<file path="config.mk">
export PLATFORM = ihp-sg13g2
export DESIGN_NAME = select_logic
export DESIGN_NICKNAME = d
export VERILOG_FILES = /design/src/rtl/select_logic.sv
export SDC_FILE = /design/constraint.sdc
export NUM_CORES = 1
export LEC_CHECK = 0
export BUFFER_PORTS_ARGS = -buffer_cell sg13g2_buf_2
export CAP_MARGIN = 25
export CORE_ASPECT_RATIO = 2
export CORE_MARGIN = 22
export CORE_UTILIZATION = 40
export DETAILED_ROUTE_END_ITERATION = 12
export GPL_ROUTABILITY_DRIVEN = 0
export GPL_TIMING_DRIVEN = 0
export HOLD_SLACK_MARGIN = 0.03
export SLEW_MARGIN = 30
export SYNTH_ARGS = -nofsm -noshare
export SYNTH_HDL_FRONTEND = slang
export SYNTH_SLANG_ARGS = --single-unit
</file>
<file path="constraint.sdc">
create_clock -name clk -period 7.5 [get_ports clk]
set_clock_uncertainty 0.15 [all_clocks]
set_input_delay 1.5 -clock clk [delete_from_list [all_inputs] [get_ports clk]]
set_output_delay 1.5 -clock clk [all_outputs]
set_load 0.005 [all_outputs]
</file>
<file path="src/rtl/select_logic.sv">
// Issue-select stage: round-robin pick of one ready RS entry per cycle, gated by
// per-FU occupancy, with grant/clear strobes to wakeup and a valid/ready issue register.
module select_logic #(
    parameter int NUM_ENTRIES = 16,
    parameter int NUM_FUS     = 4,
    parameter int IDX_W       = $clog2(NUM_ENTRIES),
    parameter int FU_W        = $clog2(NUM_FUS)
) (
    input  logic                           clk,
    input  logic                           rst,
    input  logic [NUM_ENTRIES-1:0]         request_vector,
    input  logic [NUM_ENTRIES*FU_W-1:0]    entry_fu,
    input  logic [NUM_FUS*4-1:0]           fu_occupancy,
    input  logic                           flush,
    output logic                           grant_en,
    output logic [IDX_W-1:0]               grant_index,
    output logic                           clear_en,
    output logic [NUM_ENTRIES*NUM_FUS-1:0] clear_lines,
    output logic                           issue_valid,
    output logic [IDX_W-1:0]               issue_index,
    output logic [FU_W-1:0]                issue_fu,
    input  logic                           issue_ready
);

    logic [IDX_W-1:0]               rr_ptr;
    logic [NUM_ENTRIES-1:0]         pending;
    logic [3:0]                     busy_cnt [NUM_FUS];

    logic [NUM_FUS-1:0]             fu_free_p0;
    logic [NUM_ENTRIES-1:0]         eligible_p0;
    logic [IDX_W-1:0]               scan_idx_p0;
    logic                           pick_found_p0;
    logic [IDX_W-1:0]               pick_idx_p0;
    logic [FU_W-1:0]                pick_fu_p0;
    logic                           can_grant_p0;
    logic [NUM_ENTRIES*NUM_FUS-1:0] clear_next_p0;
    logic [NUM_ENTRIES-1:0]         pending_next_p0;

    // Occupancy 0 and 1 both mean fully pipelined: no blocking cycles.
    function automatic logic [3:0] occ_load(input logic [3:0] occ);
        return (occ == 4'd0) ? 4'd0 : occ - 4'd1;
    endfunction

    function automatic logic [3:0] dec_sat(input logic [3:0] cnt);
        return (cnt == 4'd0) ? 4'd0 : cnt - 4'd1;
    endfunction

    always_comb begin
        fu_free_p0 = '0;
        for (int f = 0; f < NUM_FUS; f++) begin
            fu_free_p0[f] = (busy_cnt[f] == 4'd0);
        end
    end

    always_comb begin
        eligible_p0 = '0;
        for (int e = 0; e < NUM_ENTRIES; e++) begin
            eligible_p0[e] = request_vector[e] & ~pending[e] &
                             fu_free_p0[entry_fu[e*FU_W +: FU_W]];
        end
    end

    // Round-robin scan starting at rr_ptr; index arithmetic wraps naturally.
    always_comb begin
        pick_found_p0 = 1'b0;
        pick_idx_p0   = rr_ptr;
        scan_idx_p0   = rr_ptr;
        for (int i = 0; i < NUM_ENTRIES; i++) begin
            scan_idx_p0 = rr_ptr + IDX_W'(i);
            if (!pick_found_p0 && eligible_p0[scan_idx_p0]) begin
                pick_found_p0 = 1'b1;
                pick_idx_p0   = scan_idx_p0;
            end
        end
    end

    always_comb begin
        pick_fu_p0      = entry_fu[int'(pick_idx_p0)*FU_W +: FU_W];
        can_grant_p0    = pick_found_p0 & (~issue_valid | issue_ready) & ~flush;
        clear_next_p0   = '0;
        clear_next_p0[int'(pick_fu_p0)*NUM_ENTRIES + int'(pick_idx_p0)] = 1'b1;
        pending_next_p0 = '0;
        pending_next_p0[pick_idx_p0] = 1'b1;
    end

    // ---- p0 -> p1: grant strobes, issue register, scheduler state ----
    always_ff @(posedge clk or negedge rst) begin
        if (!rst) begin
            grant_en    <= 1'b0;
            grant_index <= '0;
            clear_en    <= 1'b0;
            clear_lines <= '0;
            issue_valid <= 1'b0;
            issue_index <= '0;
            issue_fu    <= '0;
            rr_ptr      <= '0;
            pending     <= '0;
            for (int f = 0; f < NUM_FUS; f++) begin
                busy_cnt[f] <= 4'd0;
            end
        end else if (flush) begin
            grant_en    <= 1'b0;
            clear_en    <= 1'b0;
            clear_lines <= '0;
            issue_valid <= 1'b0;
            pending     <= '0;
            for (int f = 0; f < NUM_FUS; f++) begin
                busy_cnt[f] <= 4'd0;
            end
        end else begin
            for (int f = 0; f < NUM_FUS; f++) begin
                if (can_grant_p0 && (pick_fu_p0 == FU_W'(f))) begin
                    busy_cnt[f] <= occ_load(fu_occupancy[f*4 +: 4]);
                end else begin
                    busy_cnt[f] <= dec_sat(busy_cnt[f]);
                end
            end
            if (can_grant_p0) begin
                grant_en    <= 1'b1;
                grant_index <= pick_idx_p0;
                clear_en    <= 1'b1;
                clear_lines <= clear_next_p0;
                issue_valid <= 1'b1;
                issue_index <= pick_idx_p0;
                issue_fu    <= pick_fu_p0;
                rr_ptr      <= pick_idx_p0 + IDX_W'(1);
                pending     <= pending_next_p0;
            end else begin
                grant_en    <= 1'b0;
                clear_en    <= 1'b0;
                clear_lines <= '0;
                pending     <= '0;
                if (issue_ready && issue_valid) begin
                    issue_valid <= 1'b0;
                end
            end
        end
    end

endmodule
</file>
==> impl_results.md <==
- Setup bufs post-CTS: 0
- WS Path Type: in2reg
- Worst hold stages: 2
- Final wirelength: 45000 um
- Initial antenna violation count: 0
- Core area: 36300 um2
- Synthesis-to-finish area growth: 17.1%
- Critical Path Most Common Cell: buf_1
- Iter 0 DRT Violations: 757
- Slew HR: 76.4%
- Post-Synthesis Cells: 976
- Util after Layout: 47.4%
- Mapped Nets: 1044
- Most used DFF post-synth: dfrbpq_1
- Clock Sink Count: 108
- Synth Register Bits: 108
- First-pass GRT wire length: 63700 um
- CP Capture Type: flop
- Latest clock arrival within the worst-skew pair: 280 ps
- Rows: 71
- Setup TNS: 0 ps
- Average wire per standard cell: 37.2 um
- Vias in the first global route: 7925
- TritonCTS Buffers: 25
- Synth warn: 1
- Grt total ovfl: 0
- Yosys top cell area share: 36.0%
- HP Class: reg2reg
- Crit path DAT: 6280 ps
- Starting density of the core: 40.5%
- Hold_buf cts: 0
- Final-report hold violation count: 0
- DRC Markers: 0
- Peak fanout along the critical path: 8
- Sequential cell area: 5290 um2
- Max-fanout violation count: 0
- Total Nets Final: 1273
- Tap cells: 0
- Synth area leaders: dfrbpq_1 (36%), mux4_1 (7.5%), nor2_1 (5.7%), mux2_1 (4.6%), o21ai_1 (3.5%)
- Post-DP HPWL: 38300 um
- Largest net degree at the start of global routing: 9
- Status: complete, no violations
- CP bufs+invs: 14
- Tmin final: 6270 ps
- Vias: 8771
- Reg2Reg Depth: 31
- Htree depth: 4
- Biggest area consumer among synthesized cells: dfrbpq_1
- Multi-input gate area: 8370 um2
- RSZ-0062 raised after global routing: no
- # setup viols final: 0
- Maximum buffer depth of the clock tree: 3
- Most common cell after layout, fill and taps aside: buf_2
- Die Width: 180 um
- Antenna diodes: 0
- Worst-Margin Slew: 592 ps
- Root buf cell: buf_8
- Post-synthesis cell area: 14700 um2
- Max Cap Viol: 0
- Via density: 7.27
- Critical path required time: 7510 ps
- I/O Buffers: 144
- Register clock-pin slew on the reported worst setup and hold paths: 30 ps
- Fin crit share: 83.6%
- Layout fillers: 2247
- Startpoint Class: input pin
- Die area: 56600 um2
- Io pins: 145
- Post-CTS Resized: 0
- CTS tree: done
- Final ANT Viol Nets: 0
- Worst path top cell family by delay: buffers and inverters
- Slowest stage delay, CP: 330 ps
- Proportion of layout cells with a drive suffix above 1: 19.5%
- Drt first pass iters: 5
- Sequential area share after synthesis: 36.0%
- Syn avg cell area: 15.1 um2
- Distinct cells, synth: 38
- Max Clock Freq: 160 MHz
- CP max-delay cell: mux4_1
- Total GRT Usage: 10.6%
- Slew Limit Fails: 0
- DIE HEIGHT: 315 um
- Crit path depth: 30
- Most frequent cells in the layout: buf_2 (159), nor2_1 (116), dfrbpq_1 (108), buf_1 (106), nand2_1 (69)
routing by layer:
layer   routed length [um]  GRT usage [%]  vias to the layer above  part of all wire [%]
Metal5                  12              0                        -                 0.027
Metal1                   -              -                     4018                     -
Metal3               14000           11.1                      638                    31
Metal2               24000           30.6                     4101                    53
Metal4                6970           3.14                       14                    16
cells in the mapped netlist (5+ instances only):
cell type / count
a21o_1: 17
a21oi_1: 41
a21oi_2: 5
a221oi_1: 14
a22oi_1: 30
and2_1: 31
and3_1: 14
buf_1: 48
buf_2: 15
buf_4: 13
buf_8: 6
dfrbpq_1: 108
inv_1: 34
mux2_1: 37
mux4_1: 29
nand2_1: 69
nand2b_1: 38
nand3_1: 52
nand3b_1: 14
nand4_1: 43
nor2_1: 116
nor2_2: 13
nor2b_1: 37
nor3_1: 25
nor4_1: 5
nor4_2: 6
o21ai_1: 56
or2_1: 17
or3_1: 8
or4_1: 7
xnor2_1: 14
worst paths after layout:
path	from	end	slack (ps)
max in group asynchronous	rst	clear_lines[56]	5010
worst max register to register	busy_cnt[8]	clear_lines[8]	1750
worst min-delay path	issue_fu[1]	issue_fu[1]	150
worst min register to register	issue_fu[1]	issue_fu[1]	150
min in group asynchronous	rst	pending[9]	1580
worst max-delay path	entry_fu[3]	clear_lines[8]	1230
layout make-up:
type                            instances  share of cell area, %
Buffer                                 83                   4.99
Clock buffer                           25                   4.44
Clock inverter                          4                  0.126
Inverter                               34                   1.07
Multi-Input combinational cell        751                   48.6
Sequential cell                       108                   30.7
Timing Repair Buffer                  202                   10.0
tightest hold or removal path, delay by kind of cell (launching register included):
family / cells / cell delay (ps)
AND/OR/NAND/NOR: 1 / 40
AO/OA/AOI/OAI: 1 / 40
flip-flops: 1 / 180
stage by stage:
stage               worst slack, ps  hold WS [ps]  cells  cell area [um2]
global route                    944           176   1207            17200
floorplan                      2890           120    976            14700
detailed placement              997           133   1178            16400
finish                         1230           147   1207            17200
global placement               1960           126   1120            16000
CTS                            1290           150   1207            17200
cell families after synthesis:
family          after synthesis  synth area share [%]
mux                          68                  12.4
flops                       108                  36.0
compound gates              163                  11.5
buf+inv                     117                  7.11
simple gates                504                  31.4
xor+xnor                     16                  1.58
state kept, by name (all words and copies together) (netlist names):
| name | flops |
|---|---|
| clear_lines | 64 |
| busy_cnt | 16 |
| pending | 16 |
| issue_index | 4 |
| rr_ptr | 4 |
| issue_fu | 2 |
| clear_en | 1 |
| issue_valid | 1 |
Power is not shown: default switching activity piles up to over one toggle a cycle in this logic, so the estimate is an artifact.
